`src/rtl/led_scan_pwm_pkg.sv`:
```
// Shared types and constants for the LED-cube plane scanner.
package led_scan_pwm_pkg;

    typedef enum logic [2:0] {
        S_IDLE  = 3'd0,
        S_ADDR  = 3'd1,
        S_WAIT  = 3'd2,
        S_DATA  = 3'd3,
        S_SCLK  = 3'd4,
        S_LATCH = 3'd5,
        S_HOLD  = 3'd6
    } state_t;

    localparam int ADDR_W = 7;
    localparam int LANES  = 8;

    // Highest PWM threshold; a full-scale byte stays on for every step.
    function automatic int step_max(input int bits);
        return (1 << bits) - 2;
    endfunction

endpackage

```
`src/rtl/led_pwm_cmp.sv`:
```
// Eight-lane brightness-versus-threshold comparator feeding the serial lanes.
module led_pwm_cmp
    import led_scan_pwm_pkg::*;
(
    input  logic [63:0]      data_i,
    input  logic [7:0]       step_i,
    output logic [LANES-1:0] mask_o
);

    always_comb begin
        mask_o = '0;
        for (int n = 0; n < LANES; n++) begin
            mask_o[n] = (data_i[8*n +: 8] > step_i);
        end
    end

endmodule

```
`src/rtl/led_scan_pwm.sv`:
```
// Scans the frame-buffer read port plane by plane, emits PWM bits on eight
// serial driver lanes, then latches and lights the selected plane.
module led_scan_pwm
    import led_scan_pwm_pkg::*;
#(
    parameter int PLANES   = 5,
    parameter int WORDS    = 16,
    parameter int PWM_BITS = 8,
    parameter int HOLD     = 32
) (
    input  logic              clk_i,
    input  logic              rst_n_i,
    input  logic              en_i,
    output logic [ADDR_W-1:0] ram_addr_o,
    input  logic [63:0]       ram_data_i,
    output logic [LANES-1:0]  led_sdata_o,
    output logic              led_sclk_o,
    output logic              led_latch_o,
    output logic              led_oe_n_o,
    output logic [PLANES-1:0] led_plane_o,
    output logic              frame_o
);

    localparam int STEP_MAX = step_max(PWM_BITS);
    localparam int PL_W     = (PLANES > 1) ? $clog2(PLANES) : 1;
    localparam int WORD_W   = (WORDS > 1) ? $clog2(WORDS) : 1;
    localparam int HOLD_W   = (HOLD > 1) ? $clog2(HOLD) : 1;

    state_t              state_q, state_d;
    logic [PL_W-1:0]     plane_q, plane_d;
    logic [PWM_BITS-1:0] step_q, step_d;
    logic [WORD_W-1:0]   word_q, word_d;
    logic [HOLD_W-1:0]   hold_q, hold_d;
    logic [ADDR_W-1:0]   addr_q, addr_d;
    logic [LANES-1:0]    sdata_q, sdata_d;
    logic                sclk_q, sclk_d;
    logic                latch_q, latch_d;
    logic                oe_n_q, oe_n_d;
    logic [PLANES-1:0]   plane_sel_q, plane_sel_d;
    logic                frame_q, frame_d;
    logic [LANES-1:0]    lane_mask;

    led_pwm_cmp u_cmp (
        .data_i (ram_data_i),
        .step_i (step_q),
        .mask_o (lane_mask)
    );

    // Strobe-type outputs are decoded from the next state so each one is
    // registered and lines up with the state it belongs to.
    always_comb begin
        state_d     = state_q;
        plane_d     = plane_q;
        step_d      = step_q;
        word_d      = word_q;
        hold_d      = hold_q;
        addr_d      = addr_q;
        sdata_d     = sdata_q;
        plane_sel_d = plane_sel_q;
        sclk_d      = 1'b0;
        latch_d     = 1'b0;
        oe_n_d      = 1'b1;
        frame_d     = 1'b0;
        case (state_q)
            S_IDLE: begin
                if (en_i) state_d = S_ADDR;
            end
            S_ADDR: begin
                addr_d  = ADDR_W'(int'(plane_q) * WORDS + int'(word_q));
                state_d = S_WAIT;
            end
            S_WAIT: begin
                state_d = S_DATA;
            end
            S_DATA: begin
                sdata_d = lane_mask;
                sclk_d  = 1'b1;
                state_d = S_SCLK;
            end
            S_SCLK: begin
                if (word_q == WORD_W'(WORDS - 1)) begin
                    word_d  = '0;
                    latch_d = 1'b1;
                    state_d = S_LATCH;
                end else begin
                    word_d  = word_q + 1'b1;
                    state_d = S_ADDR;
                end
            end
            S_LATCH: begin
                plane_sel_d = PLANES'(1) << plane_q;
                hold_d      = '0;
                oe_n_d      = 1'b0;
                state_d     = S_HOLD;
            end
            S_HOLD: begin
                if (hold_q == HOLD_W'(HOLD - 1)) begin
                    if (step_q == PWM_BITS'(STEP_MAX)) begin
                        step_d = '0;
                        if (plane_q == PL_W'(PLANES - 1)) begin
                            plane_d = '0;
                            frame_d = 1'b1;
                        end else begin
                            plane_d = plane_q + 1'b1;
                        end
                    end else begin
                        step_d = step_q + 1'b1;
                    end
                    if (en_i) begin
                        state_d = S_ADDR;
                    end else begin
                        state_d     = S_IDLE;
                        step_d      = '0;
                        plane_d     = '0;
                        word_d      = '0;
                        plane_sel_d = '0;
                    end
                end else begin
                    hold_d = hold_q + 1'b1;
                    oe_n_d = 1'b0;
                end
            end
            default: state_d = S_IDLE;
        endcase
    end

    always_ff @(posedge clk_i) begin
        if (!rst_n_i) begin
            state_q     <= S_IDLE;
            plane_q     <= '0;
            step_q      <= '0;
            word_q      <= '0;
            hold_q      <= '0;
            addr_q      <= '0;
            sdata_q     <= '0;
            sclk_q      <= 1'b0;
            latch_q     <= 1'b0;
            oe_n_q      <= 1'b1;
            plane_sel_q <= '0;
            frame_q     <= 1'b0;
        end else begin
            state_q     <= state_d;
            plane_q     <= plane_d;
            step_q      <= step_d;
            word_q      <= word_d;
            hold_q      <= hold_d;
            addr_q      <= addr_d;
            sdata_q     <= sdata_d;
            sclk_q      <= sclk_d;
            latch_q     <= latch_d;
            oe_n_q      <= oe_n_d;
            plane_sel_q <= plane_sel_d;
            frame_q     <= frame_d;
        end
    end

    assign ram_addr_o  = addr_q;
    assign led_sdata_o = sdata_q;
    assign led_sclk_o  = sclk_q;
    assign led_latch_o = latch_q;
    assign led_oe_n_o  = oe_n_q;
    assign led_plane_o = plane_sel_q;
    assign frame_o     = frame_q;

endmodule

```
`config.mk`:
```
export PLATFORM = asap7
export DESIGN_NAME = led_scan_pwm
export DESIGN_NICKNAME = d
export VERILOG_FILES = /design/src/rtl/led_scan_pwm_pkg.sv /design/src/rtl/led_pwm_cmp.sv /design/src/rtl/led_scan_pwm.sv
export SDC_FILE = /design/constraint.sdc
export NUM_CORES = 1
export LEC_CHECK = 0
export BUFFER_PORTS_ARGS = -buffer_cell BUFx2_ASAP7_75t_R
export CAP_MARGIN = 20
export CORE_UTILIZATION = 35
export CORNER = TC
export CTS_CLUSTER_DIAMETER = 5
export DETAILED_ROUTE_END_ITERATION = 7
export PLACE_DENSITY = 0.54
export SYNTH_ARGS = -nofsm -noshare
export SYNTH_HDL_FRONTEND = slang
export SYNTH_SLANG_ARGS = --single-unit
```
`constraint.sdc`:
```
# times in ps, capacitances in fF
create_clock -name clk_i -period 384 [get_ports clk_i]
set_clock_uncertainty 20 [all_clocks]
set_input_delay 76.8 -clock clk_i [delete_from_list [all_inputs] [get_ports clk_i]]
set_output_delay 76.8 -clock clk_i [all_outputs]
set_load 5 [all_outputs]
```
# Yosys cells after proc, flatten, opt, wreduce, memory -nomap -nowiden
# Cells that the tools add are included.
# classes
order_cmp	8
n_shift	1
mux	24
eq_ne	15
add_sub_neg	5
n_reduce_logical	11
# op_table
op	count
8-bit greater-than comparator	8
3-bit case mux with 7 select lines	1
5-bit case mux with 2 select lines	2
3-bit two-way mux	6
8-bit two-way mux	2
5-bit two-way mux	3
3-bit equality test, second input constant	4
4-bit two-way mux	3
3-bit AND reduction	3
8-bit by 1-bit adder with 8-bit output, second input constant	1
8-bit equality test, second input constant	1
2-bit inequality test, second input constant	4
4-bit case mux with 2 select lines	1
2-bit AND reduction	4
7-bit by 4-bit adder with 7-bit output	1
3-bit by 2-bit equality test with 1-bit output, second input constant	2
5-bit by 1-bit adder with 5-bit output, second input constant	1
5-bit equality test, second input constant	1
1-bit two-way mux	5
1-bit by 3-bit << shifter with 5-bit output, first input constant	1
4-bit by 1-bit adder with 4-bit output, second input constant	1
4-bit equality test, second input constant	1
4-bit AND reduction	1
2-bit nonzero test	2
other kinds (5)	5
# totals
register_bits	47
input_bits	67

# Logic depth before layout (Yosys ltp)
# Gate-level depths: netlist (run 1).
# depth
word_depth	4
ltp_mapped	7

# By module
# From an unflattened synthesis (run 1), not the netlist that was laid out.
# hier_totals
cells_unflattened	440
hier_area_um2	55.010
# modules_own_cells
module	seq_area_each_um2	n_inst	cells_per_inst	area_each_um2
led_scan_pwm	13.705	1	255	31.493
led_pwm_cmp	0.000	1	185	23.518

# Worst setup path before layout (run 1)
# OpenSTA, ideal clock, no wires.
# synth_path
kind	register to register
startpoint	reg hold_q[3]
endpoint	reg plane_q[2]
setup_slack_ps	48.4
arrival_time_ps	295.6
stages_incl_launch_ff	7
setup_ps	19.9
path_buffers	1
required_ps	344.1
cell_sequence	DFFHQNx1 > OR5x1 > OR4x2 > BUFx6f > AOI21x1 > AND5x2 > OA31x2
# synth_between
elab_chain_cells	2
# synth_lines
element	line_no	source
start, declared	led_scan_pwm.sv:33	logic [HOLD_W-1:0] hold_q, hold_d;
start signal, assigned	led_scan_pwm.sv:146	hold_q <= hold_d;
5-bit equality test	led_scan_pwm.sv:97	if (hold_q == HOLD_W'(HOLD - 1)) begin
3-bit AND reduction (no line)	--	
end signal, assigned	led_scan_pwm.sv:143	plane_q <= plane_d;
end, declared	led_scan_pwm.sv:30	logic [PL_W-1:0] plane_q, plane_d;
# Every way passes these cells.
# A chain may end at the register's enable or synchronous reset.

# Worst setup path after layout (run 1)
# layout_path
startpoint	reg hold_q[3]
endpoint	reg step_q[7]
# layout_between
elab_chain_cells	2
# layout_lines
element	line_no	source
5-bit equality test	led_scan_pwm.sv:97	
2-bit AND reduction (no line)	--	
end signal, assigned	led_scan_pwm.sv:144	step_q <= step_d;
end, declared	led_scan_pwm.sv:31	logic [PWM_BITS-1:0] step_q, step_d;
# Every way passes these cells.

==> metrics.txt, run 1 <==
status finished, final reports clean; Post-route DRC 0; layout cell share with drive strength beyond 1 0.571; syn_area_per_cell 0.125 um^2; diode count 0; Worst Hold Class input pin to flop; number of H-tree levels 2; register area share after synthesis 0.250; initial DRC count 98; total grt overflow 0; vias in the first global route 3908; Worst Path Arrival 368 ps; CP max FO 15; unrepaired setup endpoints after global routing false; CP Capture Type flop; Area Overhead vs Synth 17.2%; crit path kind flop to flop; DP Worst Slack 51.7 ps; clock root buffer BUFx4; Final Util 0.414; CP Launch Type flop; final setup vio count 0; die width 14.5 um; Worst EP required 414 ps; Post-CTS Resized 0; vias post-DR 4138; Synthesized Nets 506; distinct cell type count after synthesis 31; Synth area leaders DFFHQNx1 (25%), XOR2x2 (20%), AND2x2 (6.1%); nets 591; CTS tree built; pin count of the biggest net entering global routing 24; setup bufs post-CTS 0; die area 210 um^2; Num CTS Buffers 5; height of the die 14.5 um; IO buf count 90; Hold Fails Final Rpt 0; clock sink count 47; Initial Util 0.353; number of max-cap violations 0; final worst slack 46.6 ps; Site Rows 46; total track usage 0.0691; Syn Std Cell Area 54.8 um^2; Reg clk slew, reported paths 31 ps; max incr delay on CP 74 ps; clk buf depth 2; worst vdd ir 1.47 mV; number of synthesized register bits 47; Slowest-stage cell, CP OR4x2; crit path cell chain OR5x1 -> OR4x2 -> OR4x1 -> XOR2x2 -> AND2x2; core footprint 155 um^2; Filler cells 771; final WL 1210 um; Final period util 0.879; vias per inst 6.71; first-pass iteration count of the detailed router 4; Max-slew headroom 0.634; Worst Max-Slew Pin Slew 117 ps; Worst-Skew Late Latency 62 ps; Power, Total 317 uW; first-pass GRT wire length 1860 um; Slew Limit Fails 0; design area 64.2 um^2; pwr dens 4940 nW/um^2; Post-DRT Antenna Nets 0; Yosys top cell area share 0.250; Post-CTS Hold Buffers 0; Yosys top cell by area DFFHQNx1; io pins 91; Yosys Warn Count 1; hpwl dp 937 um; achievable frequency 2960 MHz; Final Critical Period 337 ps; Gate Count Post-Synth 439; Sum Neg Setup Slack 0 ps; routability cong. 0.556; Placed Area 63.2 um^2; Static Leak 58.8 nW; WL per Instance 1.95 um
-- cell usage in the layout (no fill, tap or decap), drive strengths merged, types with 3 or more instances in the layout --
master    n
INV      52
OR4       8
AND2     38
XNOR2     3
OR3      13
AO32      9
AND4     13
AND5     11
OA211    12
DFFHQN   47
NOR2     14
OR2      18
NAND2    13
BUF     109
AND3     15
OA21     23
XOR2     68
AO22      8
AO21     12
AO221     8
MAJ      24
-- layer usage --
layer	up-vias	global-route usage	wire (um)
M7	-	0	0
M4	75	0.0249	84
M1	1676	-	-
M3	176	0.133	561
M2	2211	0.152	485
M6	0	0	0
M5	0	0.0273	73
-- state kept, by name, indices dropped and copies added, names as in the netlist --
register and count:
frame_o 1, hold_q 5, led_latch_o 1, led_oe_n_o 1, led_plane_o 5, led_sclk_o 1
led_sdata_o 8, plane_q 3, ram_addr_o 7, state_q 3, step_q 8, word_q 4
-- power by group --
group | switching (mW) | internal [mW]
logic | 0.0310 | 0.0394
clock network | 0.0560 | 0.0384
registers | 0.00302 | 0.149
-- final timing paths --
path | from | end | slack, ps | cells past startpoint
min reg2reg | led_sdata_o[4] | led_sdata_o[4] | 44 | 2
min | rst_n_i | state_q[0] | 33 | 2
max reg2reg | hold_q[3] | step_q[7] | 47 | 5
max | hold_q[3] | step_q[7] | 47 | 5
-- final cells by class --
class	count	area [um^2]	area share
multi-input cells	317	37.0	0.576
flip-flops and latches	47	13.7	0.213
repair buffers	103	7.70	0.120
well taps	92	2.68	0.0418
inverters	50	2.19	0.0341
clock buffers	6	0.714	0.0111
clock inverters	2	0.233	0.00363
-- per-stage QoR --
stage	instances	hold WS [ps]
2_1_floorplan	439	41.6
3_5_place_dp	609	44.3
3_3_place_gp	609	43.8
5_1_grt	617	31.9
4_1_cts	617	31.4
6_report	617	33.2
-- cells by family after synthesis --
group                      after synthesis  share of synthesized area
AOI/OAI and AO/OA                       77                      0.161
xor gates and xnor gates                71                      0.208
adders and majority gates               24                     0.0575
buffers and inverters                   75                     0.0745
DFF                                     47                      0.250
and+or+nand+nor                        145                      0.248
-- cell usage after synthesis (all sizes together) --
cell / instances
NOR2: 14
OR3: 13
AOI21: 1
DFFHQN: 47
AND2: 38
BUF: 25
AO21: 12
AOI211: 1
INV: 50
NAND3: 1
AND5: 11
OAI22: 1
AND3: 15
AO221: 8
MAJ: 24
XOR2: 68
XNOR2: 3
OR5: 1
OR4: 8
NAND2: 13
OA21: 23
AO32: 9
OA211: 12
OAI21: 1
AND4: 13
OA31: 1
AO22: 8
OR2: 18
-- worst max-delay path, delay by kind of cell (launching register included) --
kind / cells / cell delay, ps
xor+xnor: 1 / 36
flops: 1 / 70
simple gates: 4 / 199
No activity file was read; power rests on OpenSTA's default activity.
==> run 2: changes to the inputs <==
--- a/config.mk
+++ b/config.mk
@@ -7,11 +7,13 @@
 export LEC_CHECK = 0
 export BUFFER_PORTS_ARGS = -buffer_cell BUFx2_ASAP7_75t_R
 export CAP_MARGIN = 20
+export CELL_PAD_IN_SITES_DETAIL_PLACEMENT = 1
+export CELL_PAD_IN_SITES_GLOBAL_PLACEMENT = 1
 export CORE_UTILIZATION = 35
 export CORNER = TC
 export CTS_CLUSTER_DIAMETER = 5
 export DETAILED_ROUTE_END_ITERATION = 7
-export PLACE_DENSITY = 0.54
+export PLACE_DENSITY = 0.66
 export SYNTH_ARGS = -nofsm -noshare
 export SYNTH_HDL_FRONTEND = slang
 export SYNTH_SLANG_ARGS = --single-unit
==> run 2 against run 1 <==
Register-to-register slack better by 3 ps. Highest routed layer unchanged. Power hardly changed. Critical path depth stayed put. Critical endpoint unchanged. Fmax is 0.78% higher. Non-clock buffer count is 2 lower. Core utilization hardly changed. First-iteration DRC count is 5.1% higher. Global-route usage is 0.24 points higher. Combinational power hardly changed. Final cell count is 0.32% lower.
==> metrics.txt, run 2 (synthesis results as in run 1) <==
routability cong. 0.558; Post-CTS Resized 0; Worst-Skew Late Latency 61 ps; nets 589; DRT M2 WL 468 um; most frequent cells in the layout BUFx2 (90), XOR2x2 (68), INVx1 (50); clock sink count 47; die area 210 um^2; io pins 91; Hold Fails Final Rpt 0; initial DRC count 103; Placed Area 63.1 um^2; vias post-DR 4099; diode count 0; first-pass GRT wire length 1940 um; Slowest-stage cell, CP OR4x2; Num CTS Buffers 5; IO buf count 90; number of max-cap violations 0; Final period util 0.872; layout cell share with drive strength beyond 1 0.570; Sum Neg Setup Slack 0 ps; worst vdd ir 1.53 mV; final setup vio count 0; CTS tree built; Final Critical Period 335 ps; cell family with most CP delay simple AND/OR/NAND/NOR gates; Worst EP required 414 ps; Worst Path Arrival 365 ps; total track usage 0.0715; hpwl dp 959 um; DR WL M3 605 um; Area Overhead vs Synth 17.3%; pwr dens 4940 nW/um^2; final WL 1230 um; core footprint 155 um^2; setup bufs post-CTS 0; Reg clk slew, reported paths 31 ps; total grt overflow 0; hold wc startpoint rst_n_i; vias in the first global route 4195; WP buf/inv 0; Static Leak 58.4 nW; clock root buffer BUFx4; M4 wire length 70 um; Post-route DRC 0; unrepaired setup endpoints after global routing false; clk buf depth 2; pin count of the biggest net entering global routing 28; Final Util 0.414; CP max FO 15; CP Launch Type flop; vias per inst 6.67; CP Capture Type flop; die width 14.5 um; design area 64.2 um^2; reg2reg start hold_q[3]; height of the die 14.5 um; max incr delay on CP 73 ps; first-pass iteration count of the detailed router 3; crit path kind flop to flop; Site Rows 46; Post-CTS Hold Buffers 0; Slew Limit Fails 0; Worst Setup SP hold_q[3]; Post-DRT Antenna Nets 0; status finished, final reports clean; Max-slew headroom 0.637; number of H-tree levels 2; WL per Instance 2.00 um; Worst Max-Slew Pin Slew 116 ps; achievable frequency 2990 MHz; most common cell after layout, fill and taps aside BUFx2; Initial Util 0.353; Worst Hold Class input pin to flop; crit path cell chain OR5x1 -> OR4x2 -> OR4x1 -> XOR2x2 -> AND2x2
==> run 2: cell types whose count changed in the layout (fill, tap and decap cells not counted), sizes merged <==
cell,delta
CKINVDC,+1
INV,-1
BUF,-2
==> run 2: stage by stage <==
step / instances / total power [mW] / worst slack [ps] / hold slack [ps]
floorplan: 439 / 0.206 / 48.4 / 41.6
global placement: 607 / 0.229 / 52.0 / 43.6
detailed placement: 607 / 0.230 / 51.1 / 43.6
CTS: 615 / 0.319 / 48.1 / 14.9
global route: 615 / 0.326 / 40.2 / 13.0
finish: 615 / 0.317 / 49.2 / 16.2
==> run 2: layout make-up <==
type                            instances  area [um^2]
Sequential cell                        47         13.7
Clock buffer                            6        0.714
Clock inverter                          2        0.423
Inverter                               50         2.19
Tap cell                               92         2.68
Multi-Input combinational cell        317         37.0
Fill cell                            1008         90.7
Timing Repair Buffer                  101         7.52
==> run 2: path summary, 6_finish.rpt <==
path                            slack (ps)  cells after the start             end
worst max-delay path                    49                      5       step_q[7]
worst min-delay path                    16                      2      led_oe_n_o
worst max register to register          49                      5       step_q[7]
worst min register to register          43                      2  led_sdata_o[1]
==> run 2: metal layers <==
metal | GRT usage | vias to the layer above | part of all wire
M6 | 0 | 0 | 0
M3 | 0.150 | 174 | 0.49
M4 | 0.0179 | 77 | 0.057
M1 | - | 1672 | -
M7 | 0 | - | 0
M2 | 0.148 | 2176 | 0.38
M5 | 0.0307 | 0 | 0.068
==> run 2: power breakdown <==
part           switching, mW  internal (mW)  total, mW  leakage [nW]
Clock                 0.0559         0.0383     0.0943          1.17
Sequential           0.00307          0.149      0.152          10.3
Combinational         0.0311         0.0394     0.0706          46.9
Total                 0.0901          0.227      0.317          58.4
==> run 3: changes to the inputs <==
--- a/config.mk
+++ b/config.mk
@@ -5,6 +5,7 @@
 export SDC_FILE = /design/constraint.sdc
 export NUM_CORES = 1
 export LEC_CHECK = 0
+export ABC_AREA = 1
 export BUFFER_PORTS_ARGS = -buffer_cell BUFx2_ASAP7_75t_R
 export CAP_MARGIN = 20
 export CELL_PAD_IN_SITES_DETAIL_PLACEMENT = 1
@@ -13,7 +14,7 @@
 export CORNER = TC
 export CTS_CLUSTER_DIAMETER = 5
 export DETAILED_ROUTE_END_ITERATION = 7
-export PLACE_DENSITY = 0.66
+export PLACE_DENSITY = 0.65
 export SYNTH_ARGS = -nofsm -noshare
 export SYNTH_HDL_FRONTEND = slang
 export SYNTH_SLANG_ARGS = --single-unit
==> run 3 against run 2 <==
Register-to-register slack improved by 39 ps. Sequential share of layout area down 3.2 points. Global-route usage grew 0.064 points. Worst hold slack better by 14 ps. Largest cell class unchanged. Clock power grew 20%. Clock-buffer cell count unchanged. Largest power group unchanged. Core utilization is 0.57 points lower.
==> metrics.txt, run 3 <==
Static Leak 63.0 nW; core footprint 185 um^2; Placed Area 74.3 um^2; clk buf depth 2; Slew Limit Fails 0; Max-slew headroom 0.623; Post-route DRC 0; crit path kind flop to flop; number of synthesized register bits 47; Power, Total 378 uW; Synth area leaders DFFHQNx1 (21%), NAND2x1 (11%), NOR2x1 (9.1%); Final period util 0.772; initial DRC count 61; hpwl dp 1230 um; vias in the first global route 4849; Compound-Gate Fraction of Synth Area 0.213; pwr dens 5000 nW/um^2; XOR/XNOR share of the synthesized area 0.109; clock root buffer BUFx4; Placed Cells 744; Reg clk slew, reported paths 33 ps; Syn Std Cell Area 66.4 um^2; CP Launch Type flop; CP max FO 14; Initial Util 0.359; distinct cell type count after synthesis 36; first-pass iteration count of the detailed router 3; syn_area_per_cell 0.116 um^2; number of H-tree levels 2; height of the die 15.8 um; final WL 1470 um; Post-Layout Cell Count 752; Synthesized Nets 638; total grt overflow 0; Final Critical Period 296 ps; vias per inst 6.50; Gate Count Post-Synth 571; vias post-DR 4888; number of max-cap violations 0; Yosys top cell area share 0.206; final setup vio count 0; die area 249 um^2; Worst EP required 414 ps; diode count 0; Hold Fails Final Rpt 0; Worst Hold Class input pin to flop; nets 718; top-count cell post-synth NAND2x1; Area Overhead vs Synth 13.9%; design area 75.7 um^2; Site Rows 50; Sum Neg Setup Slack 0 ps; routability cong. 0.558; top_reg_cell synth DFFHQNx1; register area share after synthesis 0.206; Post-DRT Antenna Nets 0; Worst-Skew Late Latency 62 ps; crit path cell chain INVx2 -> NOR2x2 -> NAND2x2 -> NOR2x2 -> NAND2x2 -> OAI21x1 -> NOR2x2; Filler cells 1237; achievable frequency 3380 MHz; Num CTS Buffers 5; WL per Instance 1.95 um; max incr delay on CP 73 ps; die width 15.8 um; clock sink count 47; Slowest-stage cell, CP DFFHQNx1; DP Worst Slack 87.6 ps; Async SR Flop Fraction 0; unrepaired setup endpoints after global routing false; most frequent cells after synthesis NAND2x1 (87), INVx1 (69), NOR2x1 (69); worst vdd ir 1.59 mV; Yosys top cell by area DFFHQNx1; most frequent cells in the layout BUFx2 (90), NAND2x1 (87), NOR2x1 (69); layout cell share with drive strength beyond 1 0.333; pin count of the biggest net entering global routing 22; Final Util 0.409; Worst Max-Slew Pin Slew 121 ps; final hold slack 30.3 ps; first-pass GRT wire length 2310 um; Post-CTS Resized 0; Yosys Warn Count 1; post-synthesis adder-cell area fraction 0.0197; Post-CTS Hold Buffers 0; total track usage 0.0721; IO buf count 90; Worst Path Arrival 326 ps; most common cell after layout, fill and taps aside BUFx2; most used cell, CP NOR2x2; setup bufs post-CTS 0; final worst slack 87.7 ps; main combinational cell family by area after synthesis simple AND/OR/NAND/NOR gates; io pins 91; CP Capture Type flop; post-synthesis simple-gate area fraction 0.361; CTS tree built; status finished, final reports clean
## run 3: area by class of cell
class,instances,area [um^2],area share
well taps,100,2.92,0.0385
clock buffers,6,0.948,0.0125
repair buffers,101,7.64,0.101
flip-flops and latches,47,13.7,0.181
multi-input cells,423,46.7,0.617
clock inverters,2,0.467,0.00616
inverters,73,3.31,0.0437
## run 3: kinds of logic (layout without fill, tap and decap cells)
logic type | Yosys count | count (layout)
compound gates | 122 | 122
xor+xnor | 45 | 45
fa+ha+maj | 10 | 10
buf+inv | 101 | 182
flops | 47 | 47
simple gates | 246 | 246
## run 3: path summary, 6_finish.rpt
check             startpoint    endpoint  slack, ps  depth (start not counted)
setup / recovery  state_q[0]  plane_q[0]         88                          7
hold reg to reg    hold_q[3]   hold_q[3]         32                          1
hold / removal       rst_n_i   step_q[4]         30                          3
setup reg to reg  state_q[0]  plane_q[0]         88                          7
## run 3: layer usage
layer  global-route usage  wire length (um)  vias up
M3                  0.140               666      206
M4                 0.0196               110       65
M5                 0.0175                60        0
M1                      -                 -     1980
M2                  0.174               628     2637
M6                      0                 0        0
M7                      0                 0        -
## run 3: report_power, final
group	leakage (nW)	switching, mW	internal, mW	total, mW
Combinational	51.0	0.0616	0.0454	0.107
Sequential	10.3	0.00391	0.154	0.158
Clock	1.64	0.0588	0.0540	0.113
## run 3: worst max-delay path, delay by kind of cell (launching register included)
family	cells	cell delay [ps]
buffers and inverters	1	23
flip-flops	1	73
AND/OR/NAND/NOR	5	145
AO/OA/AOI/OAI	1	19
